### src/rtl/drp_pkg.sv
`default_nettype none
// ============================================================================
// Module      : drp_pkg
// Description : Shared definitions for the PLL DRP reconfiguration master:
//               DRP bus widths, controller state encoding, the streamed
//               configuration-entry record and the read-modify-write merge.
// Revision    : 1.0 - initial release
// ============================================================================
package drp_pkg;

    localparam int DRP_ADDR_W = 7;
    localparam int DRP_DATA_W = 16;

    // Controller state encoding
    typedef logic [2:0] state_t;
    localparam state_t c_st_idle      = 3'd0;
    localparam state_t c_st_rst_hold  = 3'd1;
    localparam state_t c_st_fetch     = 3'd2;
    localparam state_t c_st_read      = 3'd3;
    localparam state_t c_st_wait_rd   = 3'd4;
    localparam state_t c_st_write     = 3'd5;
    localparam state_t c_st_wait_wr   = 3'd6;
    localparam state_t c_st_wait_lock = 3'd7;

    // One register update taken from the host stream
    typedef struct packed {
        logic [DRP_ADDR_W-1:0] addr;
        logic [DRP_DATA_W-1:0] mask;
        logic [DRP_DATA_W-1:0] data;
        logic                  last;
    } cfg_entry_t;

    // Mask bit 1 keeps the bit read back from the PLL, 0 takes the new bit.
    function automatic logic [DRP_DATA_W-1:0] rmw_merge(
        input logic [DRP_DATA_W-1:0] old_val,
        input logic [DRP_DATA_W-1:0] mask,
        input logic [DRP_DATA_W-1:0] new_val
    );
        return (old_val & mask) | (new_val & ~mask);
    endfunction

endpackage
`default_nettype wire

### src/rtl/drp_txn.sv
`default_nettype none
// ============================================================================
// Module      : drp_txn
// Description : One DRP access: a single-cycle DEN strobe (read or write)
//               followed by a wait for DRDY with timeout. The wait counter is
//               owned by the caller and must read 0 on the first wait cycle.
// Ports       : clk/rst          - clock, synchronous active-high reset
//               i_start/i_we     - launch a read (we=0) or write (we=1)
//               i_addr/i_wdata   - access address and write data
//               i_count          - caller's cycle counter for the wait phase
//               o_den/o_dwe/o_daddr/o_di - DRP strobe side (registered)
//               i_do/i_drdy      - DRP response side
//               o_rd_data/o_ok/o_timeout - completion (valid in the wait cycle)
// Revision    : 1.0 - initial release
// ============================================================================
module drp_txn
    import drp_pkg::*;
#(
    parameter int DRDY_TIMEOUT = 64,
    parameter int CNT_W        = 8
) (
    input  logic                  clk,
    input  logic                  rst,
    input  logic                  i_start,
    input  logic                  i_we,
    input  logic [DRP_ADDR_W-1:0] i_addr,
    input  logic [DRP_DATA_W-1:0] i_wdata,
    input  logic [CNT_W-1:0]      i_count,
    output logic                  o_den,
    output logic                  o_dwe,
    output logic [DRP_ADDR_W-1:0] o_daddr,
    output logic [DRP_DATA_W-1:0] o_di,
    input  logic [DRP_DATA_W-1:0] i_do,
    input  logic                  i_drdy,
    output logic [DRP_DATA_W-1:0] o_rd_data,
    output logic                  o_ok,
    output logic                  o_timeout
);

    // The strobe cycle counts toward the timeout budget, so the wait phase
    // itself gets DRDY_TIMEOUT-1 cycles in which DRDY is sampled.
    localparam logic [CNT_W-1:0] c_wait_last = CNT_W'(DRDY_TIMEOUT - 2);

    logic                  r_den;
    logic                  r_dwe;
    logic                  r_pending;
    logic [DRP_ADDR_W-1:0] r_daddr;
    logic [DRP_DATA_W-1:0] r_di;
    logic                  w_waiting;

    // DRDY is only meaningful after the strobe cycle of an outstanding access.
    assign w_waiting = r_pending & ~r_den;
    assign o_ok      = w_waiting & i_drdy;
    assign o_timeout = w_waiting & ~i_drdy & (i_count == c_wait_last);
    assign o_rd_data = i_do;

    assign o_den   = r_den;
    assign o_dwe   = r_dwe;
    assign o_daddr = r_daddr;
    assign o_di    = r_di;

    always_ff @(posedge clk) begin
        if (rst) begin
            r_den     <= 1'b0;
            r_dwe     <= 1'b0;
            r_pending <= 1'b0;
            r_daddr   <= '0;
            r_di      <= '0;
        end else begin
            r_den <= 1'b0;
            r_dwe <= 1'b0;
            if (i_start) begin
                r_den     <= 1'b1;
                r_dwe     <= i_we;
                r_daddr   <= i_addr;
                r_pending <= 1'b1;
                if (i_we) begin
                    r_di <= i_wdata;
                end
            end else if (o_ok || o_timeout) begin
                r_pending <= 1'b0;
            end
        end
    end

endmodule
`default_nettype wire

### src/rtl/pll_drp_reconfig.sv
`default_nettype none
// ============================================================================
// Module      : pll_drp_reconfig
// Description : DRP master that holds a PLL in reset, applies a streamed list
//               of read-modify-write register updates, releases the PLL and
//               waits for LOCKED before pulsing done.
// Ports       : DCLK/RST              - clock, synchronous active-high reset
//               start/busy/done/error - host control and status
//               cfg_*                 - configuration entry stream (valid/ready)
//               DADDR/DEN/DWE/DI/DO/DRDY - dynamic reconfiguration port
//               PLL_RST/LOCKED        - PLL reset and lock indication
// Revision    : 1.0 - initial release
// ============================================================================
module pll_drp_reconfig
    import drp_pkg::*;
#(
    parameter int RST_HOLD_CYCLES = 4,
    parameter int DRDY_TIMEOUT    = 64,
    parameter int LOCK_TIMEOUT    = 65535
) (
    input  logic                  DCLK,
    input  logic                  RST,
    input  logic                  start,
    output logic                  busy,
    output logic                  done,
    output logic                  error,
    input  logic                  cfg_valid,
    output logic                  cfg_ready,
    input  logic [DRP_ADDR_W-1:0] cfg_addr,
    input  logic [DRP_DATA_W-1:0] cfg_mask,
    input  logic [DRP_DATA_W-1:0] cfg_data,
    input  logic                  cfg_last,
    output logic [DRP_ADDR_W-1:0] DADDR,
    output logic                  DEN,
    output logic                  DWE,
    output logic [DRP_DATA_W-1:0] DI,
    input  logic [DRP_DATA_W-1:0] DO,
    input  logic                  DRDY,
    output logic                  PLL_RST,
    input  logic                  LOCKED
);

    // One counter serves reset hold, DRDY waits and the lock wait.
    localparam int c_max_a   = (DRDY_TIMEOUT > LOCK_TIMEOUT) ? DRDY_TIMEOUT : LOCK_TIMEOUT;
    localparam int c_max_cnt = (c_max_a > RST_HOLD_CYCLES) ? c_max_a : RST_HOLD_CYCLES;
    localparam int c_cnt_w   = $clog2(c_max_cnt) + 1;
    localparam logic [c_cnt_w-1:0] c_hold_last = c_cnt_w'(RST_HOLD_CYCLES - 1);
    localparam logic [c_cnt_w-1:0] c_lock_last = c_cnt_w'(LOCK_TIMEOUT - 1);

    state_t               r_state;
    logic [c_cnt_w-1:0]   r_cnt;
    logic                 r_busy;
    logic                 r_done;
    logic                 r_error;
    logic                 r_pll_rst;
    logic                 r_cfg_ready;
    cfg_entry_t           r_entry;

    logic                  w_txn_start;
    logic                  w_txn_we;
    logic [DRP_ADDR_W-1:0] w_txn_addr;
    logic [DRP_DATA_W-1:0] w_txn_wdata;
    logic [DRP_DATA_W-1:0] w_rd_data;
    logic                  w_txn_ok;
    logic                  w_txn_timeout;

    drp_txn #(
        .DRDY_TIMEOUT (DRDY_TIMEOUT),
        .CNT_W        (c_cnt_w)
    ) u_txn (
        .clk       (DCLK),
        .rst       (RST),
        .i_start   (w_txn_start),
        .i_we      (w_txn_we),
        .i_addr    (w_txn_addr),
        .i_wdata   (w_txn_wdata),
        .i_count   (r_cnt),
        .o_den     (DEN),
        .o_dwe     (DWE),
        .o_daddr   (DADDR),
        .o_di      (DI),
        .i_do      (DO),
        .i_drdy    (DRDY),
        .o_rd_data (w_rd_data),
        .o_ok      (w_txn_ok),
        .o_timeout (w_txn_timeout)
    );

    // Strobes are launched on the same edge that enters READ/WRITE so DEN is
    // high exactly during those states. The write data is merged straight
    // from the DO word presented with DRDY.
    always_comb begin
        w_txn_start = 1'b0;
        w_txn_we    = 1'b0;
        w_txn_addr  = r_entry.addr;
        w_txn_wdata = rmw_merge(w_rd_data, r_entry.mask, r_entry.data);
        case (r_state)
            c_st_fetch: begin
                if (cfg_valid && r_cfg_ready) begin
                    w_txn_start = 1'b1;
                    w_txn_addr  = cfg_addr;
                end
            end
            c_st_wait_rd: begin
                if (w_txn_ok) begin
                    w_txn_start = 1'b1;
                    w_txn_we    = 1'b1;
                end
            end
            default: ;
        endcase
    end

    always_ff @(posedge DCLK) begin
        if (RST) begin
            r_state     <= c_st_idle;
            r_cnt       <= '0;
            r_busy      <= 1'b0;
            r_done      <= 1'b0;
            r_error     <= 1'b0;
            r_pll_rst   <= 1'b0;
            r_cfg_ready <= 1'b0;
            r_entry     <= '0;
        end else begin
            r_done <= 1'b0;
            r_cnt  <= r_cnt + 1'b1;
            case (r_state)
                c_st_idle: begin
                    if (start) begin
                        r_busy    <= 1'b1;
                        r_error   <= 1'b0;
                        r_pll_rst <= 1'b1;
                        r_cnt     <= '0;
                        r_state   <= c_st_rst_hold;
                    end
                end
                c_st_rst_hold: begin
                    if (r_cnt == c_hold_last) begin
                        r_cfg_ready <= 1'b1;
                        r_cnt       <= '0;
                        r_state     <= c_st_fetch;
                    end
                end
                c_st_fetch: begin
                    if (cfg_valid && r_cfg_ready) begin
                        r_entry     <= '{addr: cfg_addr, mask: cfg_mask,
                                         data: cfg_data, last: cfg_last};
                        r_cfg_ready <= 1'b0;
                        r_cnt       <= '0;
                        r_state     <= c_st_read;
                    end
                end
                c_st_read: begin
                    r_cnt   <= '0;
                    r_state <= c_st_wait_rd;
                end
                c_st_wait_rd: begin
                    if (w_txn_ok) begin
                        r_cnt   <= '0;
                        r_state <= c_st_write;
                    end else if (w_txn_timeout) begin
                        r_error   <= 1'b1;
                        r_pll_rst <= 1'b0;
                        r_busy    <= 1'b0;
                        r_cnt     <= '0;
                        r_state   <= c_st_idle;
                    end
                end
                c_st_write: begin
                    r_cnt   <= '0;
                    r_state <= c_st_wait_wr;
                end
                c_st_wait_wr: begin
                    if (w_txn_ok) begin
                        r_cnt <= '0;
                        if (r_entry.last) begin
                            r_pll_rst <= 1'b0;
                            r_state   <= c_st_wait_lock;
                        end else begin
                            r_cfg_ready <= 1'b1;
                            r_state     <= c_st_fetch;
                        end
                    end else if (w_txn_timeout) begin
                        r_error   <= 1'b1;
                        r_pll_rst <= 1'b0;
                        r_busy    <= 1'b0;
                        r_cnt     <= '0;
                        r_state   <= c_st_idle;
                    end
                end
                c_st_wait_lock: begin
                    if (LOCKED) begin
                        r_done  <= 1'b1;
                        r_busy  <= 1'b0;
                        r_cnt   <= '0;
                        r_state <= c_st_idle;
                    end else if (r_cnt == c_lock_last) begin
                        r_error <= 1'b1;
                        r_busy  <= 1'b0;
                        r_cnt   <= '0;
                        r_state <= c_st_idle;
                    end
                end
                default: begin
                    r_state <= c_st_idle;
                end
            endcase
        end
    end

    assign busy      = r_busy;
    assign done      = r_done;
    assign error     = r_error;
    assign PLL_RST   = r_pll_rst;
    assign cfg_ready = r_cfg_ready;

endmodule
`default_nettype wire

### config.mk
export PLATFORM = asap7
export DESIGN_NAME = pll_drp_reconfig
export DESIGN_NICKNAME = d
export VERILOG_FILES = /design/src/rtl/drp_pkg.sv /design/src/rtl/drp_txn.sv /design/src/rtl/pll_drp_reconfig.sv
export SDC_FILE = /design/constraint.sdc
export NUM_CORES = 1
export LEC_CHECK = 0
export ABC_AREA = 1
export ABC_CLOCK_PERIOD_IN_PS = 340
export BUFFER_PORTS_ARGS = -buffer_cell BUFx2_ASAP7_75t_R
export CAP_MARGIN = 25
export CORE_UTILIZATION = 49
export CORNER = TC
export DETAILED_ROUTE_END_ITERATION = 16
export PLACE_DENSITY_LB_ADDON = 0.3
export SKIP_CTS_REPAIR_TIMING = 1
export SLEW_MARGIN = 10
export SYNTH_ARGS = -nofsm -noshare
export SYNTH_HDL_FRONTEND = slang
export SYNTH_SLANG_ARGS = --single-unit
### constraint.sdc
# times in ps, capacitances in fF
create_clock -name DCLK -period 340 [get_ports DCLK]
set_clock_uncertainty 5 [all_clocks]
set_input_delay 34 -clock DCLK [delete_from_list [all_inputs] [get_ports DCLK]]
set_output_delay 34 -clock DCLK [all_outputs]
set_load 5 [all_outputs]
==> results.toml, run 1 <==
[run_status]
status = "finished clean"

[power_and_ir_drop]
p_sw_share_pct = 31.7
powerDensity_mw_per_mm2 = 10600
ir_drop_uv = 3870
combPwrFrac_pct = 28.8
p_switching_w = 0.000273
cellInternalPower_w = 0.000588
total_power_w = 0.000861
p_clk_share_pct = 26.5
share_seq_of_total_power_pct = 44.7
p_leak_nw = 79.1

[global_routing]
grt_pass1_wl_um = 1770
use_m3_pct = 14.1
grt_max_degree = 36
grt_util_m2_pct = 16.5
grtUsageTotal_pct = 7.56
grtUsagem4_pct = 3.02
grt_remaining_overflow = 0
top_usage_layer = "M2"
first_global_vias = 4053

[synthesis]
synth_flop_cell = "DFFHQNx1"
synth_common_cells = "DFFHQNx1, OA21x2, INVx1, NAND2x1, NOR2x1"
yosysMostFrequentCell = "DFFHQNx1"
synth_area_leaders = "DFFHQNx1, OA21x2, NAND2x1"
synth_top_cell_area_share_pct = 40.7
async_flop_share_pct = 0
yosys.area.top_type = "DFFHQNx1"
ys.warnings.count = 1
seq_area_frac_synth_pct = 40.7
synth_fp_nets = 565
synth.cell_area_um2 = 65.3
ys_types = 31
syn_area_per_cell_um2 = 0.130
synthCells = 503
ys_ff_latch = 91

[drt]
vias = 4595
dr.first_iter.drc_count = 64
drc_errors = 0
ant_nets = 0
routed_wl_um = 1140
wl_per_cell_um = 1.51
vias_per_cell = 6.09
dr.pass1.iters = 3

[worst_hold_path]
min_path_type = "in -> reg"

[final_layout]
n_antenna_cell = 0
drive_above_1_share_pct = 48.9
seq_area_um2 = 26.5
nets = 728
n_fill_cell = 680
multi_input_area_um2 = 33.3
synthToLayoutAreaGrowth_pct = 24.0
post-route-util_pct = 62.0

[setup_path]
crit_type = "reg -> reg"
cp_slowest_cell = "DFFHQNx1"
worst-endpoint-required_ps = 386
worstPathCellList = "INVx1 > AND3x1 > AOI21x1 > NAND2x2 > OAI21x1 > BUFx6f > NOR2x2"
path_max_fanout = 17
endpoint_kind = "flop"
cp-start-kind = "flop"
worstPathArrival_ps = 344
slowest_delay_ps = 85

[floorplan]
dieArea_um2 = 183
die_h_um = 13.5
core_um2 = 130
initial_core_util_pct = 50.0
die_width_um = 13.5
rows = 42
io_pins = 92

[timing]
hold_viol_final = 0
fin_tns_setup_ps = 0
finalMaxSlewViolations = 0
fin_crit_ps = 298
timing.final.crit_share_pct = 87.7
clock.fmax_mhz = 3350
worstMarginPinSlew_ps = 132
setup_violations = 0
rsz0062_at_grt = "no"
relSlewSlack_pct = 58.7

[run]
drv_cap = 0

[clock_network]
cts_root_buf = "BUFx4"
path_clk_slew_ps = 27
clkLatencyLatePin_ps = 65
cts-buffers-inserted = 9
cts_tree = "built"
clockBufferDepth = 2
clkSinkCount = 91
h-tree-depth = 3

[place]
io_buffers = 91
place_congestion = 0.554
dp_hpwl_um = 828
area by class of cell:
cell class	instances	share of cell area [%]
clock buffer	15	2.63
inverter	74	4.18
timing repair buffer	174	16.1
tap	84	3.03
sequential	91	32.8
clock inverter	1	0.126
multi-input combinational	316	41.1
layer usage:
layer  wire [um]  vias up  share of wire, %
M3           530      214                47
M2           445     2391                39
M4            99       60               8.7
M6             0        0                 0
M7             0        -                 0
M1             -     1930                 -
M5            62        0               5.5
cells in the final DEF (no fill, tap or decap), drive strengths merged, types with 7 or more instances in the layout:
cell,synthesis,final
INV,74,75
OAI21,11,11
AO21,19,19
OA211,16,16
DFFHQN,91,91
AOI21,36,36
NOR2,55,55
NAND2,66,66
XOR2,7,7
OA21,70,70
BUF,22,189
AND2,8,8
registers in the layout (all words and copies together), names as in the netlist, 3 cells and up:
signal,flops
r_cnt,17
r_entry,40
r_state,3
u_txn.o_daddr,7
u_txn.o_di,16
worst max-delay path, delay by kind of cell, from the launching register on:
family,cells,cell delay (ps)
compound gates,2,35
simple gates,3,77
buf+inv,2,72
flops,1,85
cell families after synthesis:
| logic type | synth area share (%) |
|---|---|
| AOI/OAI and AO/OA | 25.2 |
| xor gates and xnor gates | 2.73 |
| buffers and inverters | 8.38 |
| DFF | 40.7 |
| and+or+nand+nor | 23.0 |
path summary, 6_finish.rpt:
check	startpoint	end	slack (ps)	cells after the start
min reg2reg	error	error	47	1
max	r_state[0]	r_cnt[1]	42	7
min	cfg_data[12]	r_entry[13]	4	3
max reg2reg	r_state[0]	r_cnt[1]	42	7
per-stage QoR:
stage	hold slack, ps	worst slack [ps]	instance area (um^2)	std cells
final	3.91	41.9	80.9	755
after global routing	0.607	29.4	80.9	755
after CTS	-19.2	43.7	75.4	680
after detailed placement	49.0	45.3	73.2	664
after global placement	48.7	49.6	73.2	664
after floorplan	31.6	41.9	65.3	503
power groups by stage:
stage | Sequential, W | Clock (W) | Combinational (W)
detailed placement | 0.000400 | 0 | 0.000234
global placement | 0.000399 | 0 | 0.000232
global route | 0.000387 | 0.000240 | 0.000261
floorplan | 0.000389 | 0 | 0.000220
finish | 0.000385 | 0.000228 | 0.000248
CTS | 0.000385 | 0.000231 | 0.000234
(Power assumes the default switching activity.)
==> run 2: changes to the inputs <==
CORE_ASPECT_RATIO = 0.6   (was not set)
==> results.toml, run 2 (synthesis gave the netlist of run 1 again) <==
[clock_network]
clkLatencyLatePin_ps = 67
cts-buffers-inserted = 9
cts_tree = "built"
cts_root_buf = "BUFx4"
clockBufferDepth = 2
clkSinkCount = 91
h-tree-depth = 3
path_clk_slew_ps = 30

[floorplan]
die_h_um = 10.9
dieArea_um2 = 185
initial_core_util_pct = 50.9
core_um2 = 128
rows = 32
io_pins = 92
die_width_um = 16.9

[drt]
dr.pass1.iters = 3
drc_errors = 0
dr.first_iter.drc_count = 24
vias_per_cell = 6.24
wl_per_cell_um = 1.63
vias = 4581
routed_wl_um = 1200
ant_nets = 0

[timing]
finalMaxSlewViolations = 0
hold_viol_final = 0
timing.final.crit_share_pct = 90.8
fin_crit_ps = 309
relSlewSlack_pct = 57.3
worstMarginPinSlew_ps = 137
rsz0062_at_grt = "no"
fin_tns_setup_ps = 0
clock.fmax_mhz = 3240
setup_violations = 0

[setup_path]
worstPathCellList = "INVx1 > NAND2x1 > NOR2x2 > NOR2x2 > INVx2 > AOI21x1"
slowest_delay_ps = 83
path_max_fanout = 16
crit_type = "reg -> reg"
worst-endpoint-required_ps = 387
worstPathArrival_ps = 356
endpoint_kind = "flop"
crit_path_frequent_cell = "NOR2x2"
r2r_slack_ps = 31
cp-start-kind = "flop"
cp_slowest_cell = "DFFHQNx1"

[global_routing]
use_m3_pct = 13.0
top_usage_layer = "M2"
grt_util_m2_pct = 18.9
grt_remaining_overflow = 0
grtUsageTotal_pct = 7.77
grt_max_degree = 41
grt_pass1_wl_um = 1860
first_global_vias = 4110
grtUsagem4_pct = 3.69

[power_and_ir_drop]
total_power_w = 0.000832
p_leak_nw = 78.4
powerDensity_mw_per_mm2 = 10400
ir_drop_uv = 4330

[final_layout]
synthToLayoutAreaGrowth_pct = 22.9
drive_above_1_share_pct = 48.8
n_fill_cell = 654
largest_reg_flops = 40
multi_input_area_um2 = 33.3
regMostFlops = "r_entry"
final_common_cell = "BUFx2"
layout_common_cells = "BUFx2, DFFHQNx1, OA21x2"
seq_area_um2 = 26.5
n_antenna_cell = 0
nets = 727

[place]
io_buffers = 91
place_congestion = 0.534
dp_hpwl_um = 870

[run]
drv_cap = 0

[run_status]
status = "finished clean"

[worst_hold_path]
min_path_type = "in -> reg"
## run 2: changes by cell type in the layout (fill, tap and decap cells not counted), sizes merged
cell	change
BUF	-6
CKINVDC	+2
INV	+3
## run 2: cell type report
| cell class | count | area share (%) |
|---|---|---|
| multi-input cells | 316 | 41.5 |
| flip-flops and latches | 91 | 33.1 |
| clock buffers | 10 | 1.40 |
| inverters | 74 | 4.22 |
| repair buffers | 173 | 16.2 |
| well taps | 64 | 2.33 |
| clock inverters | 6 | 1.38 |
## run 2: metal layers
layer  wire [um]  up-vias
M1             -     1928
M2           505     2379
M3           519      217
M4           119       57
M5            52        0
M6             0        0
M7             0        -
## run 2: report_power, final
group / switching [W] / leakage [nW] / internal [W]
Combinational: 0.000143 / 56.2 / 0.000105
Sequential: 0.0000246 / 20.0 / 0.000360
Clock: 0.000125 / 2.25 / 0.0000732
## run 2: worst max-delay path: cells and delay by family, from the launching register on
kind	cells	cell delay, ps
compound gates	1	17
buf+inv	2	67
flops	1	83
simple gates	3	117
## run 2: worst paths after layout
| path | start | to | depth (start not counted) |
|---|---|---|---|
| setup reg to reg | r_state[2] | u_txn.o_daddr[6] | 6 |
| hold reg to reg | error | error | 1 |
| setup / recovery | r_state[2] | u_txn.o_daddr[6] | 6 |
| hold / removal | cfg_addr[0] | u_txn.o_daddr[0] | 4 |
## run 2: through the flow
step	hold WS, ps	area, um^2	utilization (%)	std cells	setup WS (ps)
4_1_cts	-21.9	74.8	58.3	660	33.1
2_1_floorplan	31.6	65.3	-	503	41.9
3_3_place_gp	48.5	72.6	56.6	644	41.1
3_5_place_dp	48.4	72.6	56.6	644	36.5
6_report	1.88	80.2	62.5	734	31.2
5_1_grt	0.362	80.2	62.5	734	17.6
==> run 3: changes to the inputs <==
CORE_UTILIZATION = 50   (was 49)
==> results.toml, run 3 (synthesis gave the netlist of run 1 again) <==
[final_layout]
layout_common_cells = "BUFx2, DFFHQNx1, OA21x2"
drive_above_1_share_pct = 49.0
post-route-util_pct = 63.4
largest_reg_flops = 40
nets = 729
synthToLayoutAreaGrowth_pct = 23.4
n_antenna_cell = 0
final_common_cell = "BUFx2"
final_area_um2 = 80.5
regMostFlops = "r_entry"

[drt]
wl_per_cell_um = 1.65
vias_per_cell = 6.29
drc_errors = 0
dr.first_iter.drc_count = 62
routed_wl_um = 1220
vias = 4626
dr.pass1.iters = 4
ant_nets = 0

[floorplan]
rows = 32
io_pins = 92
die_h_um = 10.8
initial_core_util_pct = 51.4
dieArea_um2 = 182
die_width_um = 16.7
core_um2 = 127

[timing]
timing.final.crit_share_pct = 92.6
clock.fmax_mhz = 3180
hold_viol_final = 0
setup_violations = 0
fin_tns_setup_ps = 0
finalMaxSlewViolations = 0
worstMarginPinSlew_ps = 144
rsz0062_at_grt = "no"
fin_crit_ps = 315
relSlewSlack_pct = 55.0

[setup_path]
path_max_fanout = 7
worstPathArrival_ps = 363
worst-endpoint-required_ps = 388
crit_path_frequent_cell = "NAND2x2"
rr_endpoint = "r_cnt[6]"
crit_type = "reg -> reg"
cp-start-kind = "flop"
cp_top_family = "simple AND/OR/NAND/NOR gates"
endpoint_kind = "flop"
path_buf_inv = 1
cp_slowest_cell = "DFFHQNx1"
worstRegToRegCells = 9
r2r-start = "r_cnt[10]"
worstPathCellList = "NOR2x2 > NAND2x2 > NOR3x1 > AOI21x1 > NAND2x2 > NAND2x2 > OAI21x1 > BUFx6f > NOR2x2"
slowest_delay_ps = 78
r2r_slack_ps = 25

[global_routing]
grt_pass1_wl_um = 1900
grt_max_degree = 36
grt_remaining_overflow = 0
first_global_vias = 4173
grtUsageTotal_pct = 7.90

[clock_network]
clockBufferDepth = 2
clkLatencyLatePin_ps = 66
cts_root_buf = "BUFx4"
clkSinkCount = 91
cts_tree = "built"
path_clk_slew_ps = 28
cts-buffers-inserted = 9
h-tree-depth = 3

[power_and_ir_drop]
total_power_w = 0.000876
p_leak_nw = 79.7
powerDensity_mw_per_mm2 = 10900
ir_drop_uv = 4540

[place]
io_buffers = 91
dp_hpwl_um = 892
place_area_um2 = 73.0
place_congestion = 0.556

[worst_hold_path]
min-delay-start = "cfg_addr[6]"
holdPathEnd = "u_txn.o_daddr[6]"
hold_depth = 4
min_path_type = "in -> reg"

[run]
drv_cap = 0

[run_status]
status = "finished clean"
==> run 3: changes by cell type in the layout (fill, tap and decap cells not counted) <==
cell | before | now
BUFx3 | 4 | 8
BUFx10 | 1 | 3
BUFx2 | 165 | 163
CKINVDCx6p67 | 2 | 0
BUFx24 | 0 | 1
BUFx4f | 0 | 1
INVx3 | 2 | 1
INVx6 | 2 | 1
==> run 3: worst max path at each step <==
stage / endpoint / depth (start not counted) / start
2_1_floorplan: r_cnt[0] / 10 / r_cnt[0]
3_3_place_gp: r_cnt[6] / 10 / r_cnt[0]
3_5_place_dp: r_cnt[6] / 10 / r_cnt[0]
4_1_cts: r_cnt[6] / 10 / r_cnt[0]
5_1_grt: r_cnt[5] / 10 / r_cnt[0]
6_report: r_cnt[6] / 9 / r_cnt[10]
==> run 3: power breakdown <==
part | internal [W] | switching [W]
clock network | 0.000123 | 0.000112
registers | 0.000360 | 0.0000228
logic | 0.000111 | 0.000147
total | 0.000594 | 0.000282
==> run 3: layout make-up <==
type                    count  area [um^2]
inverters                  74         3.38
flip-flops and latches     91         26.5
fillers                   646         46.4
well taps                  64         1.87
repair buffers            175         13.2
clock buffers              14         2.08
clock inverters             2        0.219
multi-input cells         316         33.3
==> run 3: routing by layer <==
layer,part of all wire (%),vias up,wire length (um),global-route usage [%]
M1,-,1932,-,-
M2,45,2391,545,20.4
M3,41,250,494,12.7
M4,11,53,128,3.54
M5,3.9,0,47,2.53
M6,0,0,0,0
M7,0,-,0,0
==> run 3: per-stage QoR <==
step,cells,hold slack (ps),worst slack [ps]
2_1_floorplan,503,31.6,41.9
3_3_place_gp,648,48.7,31.7
3_5_place_dp,648,50.0,26.1
4_1_cts,664,-19.0,26.9
5_1_grt,736,0.434,10.9
6_report,736,0.492,25.1
==> run 3: worst reg2reg max path, stage by stage (launching register included) <==
cell and delay (ps):
DFFHQNx1 78, NOR2x2 28, NAND2x2 19, NOR3x1 18, AOI21x1 26, NAND2x2 19, NAND2x2 20, OAI21x1 36
BUFx6f 41, NOR2x2 14
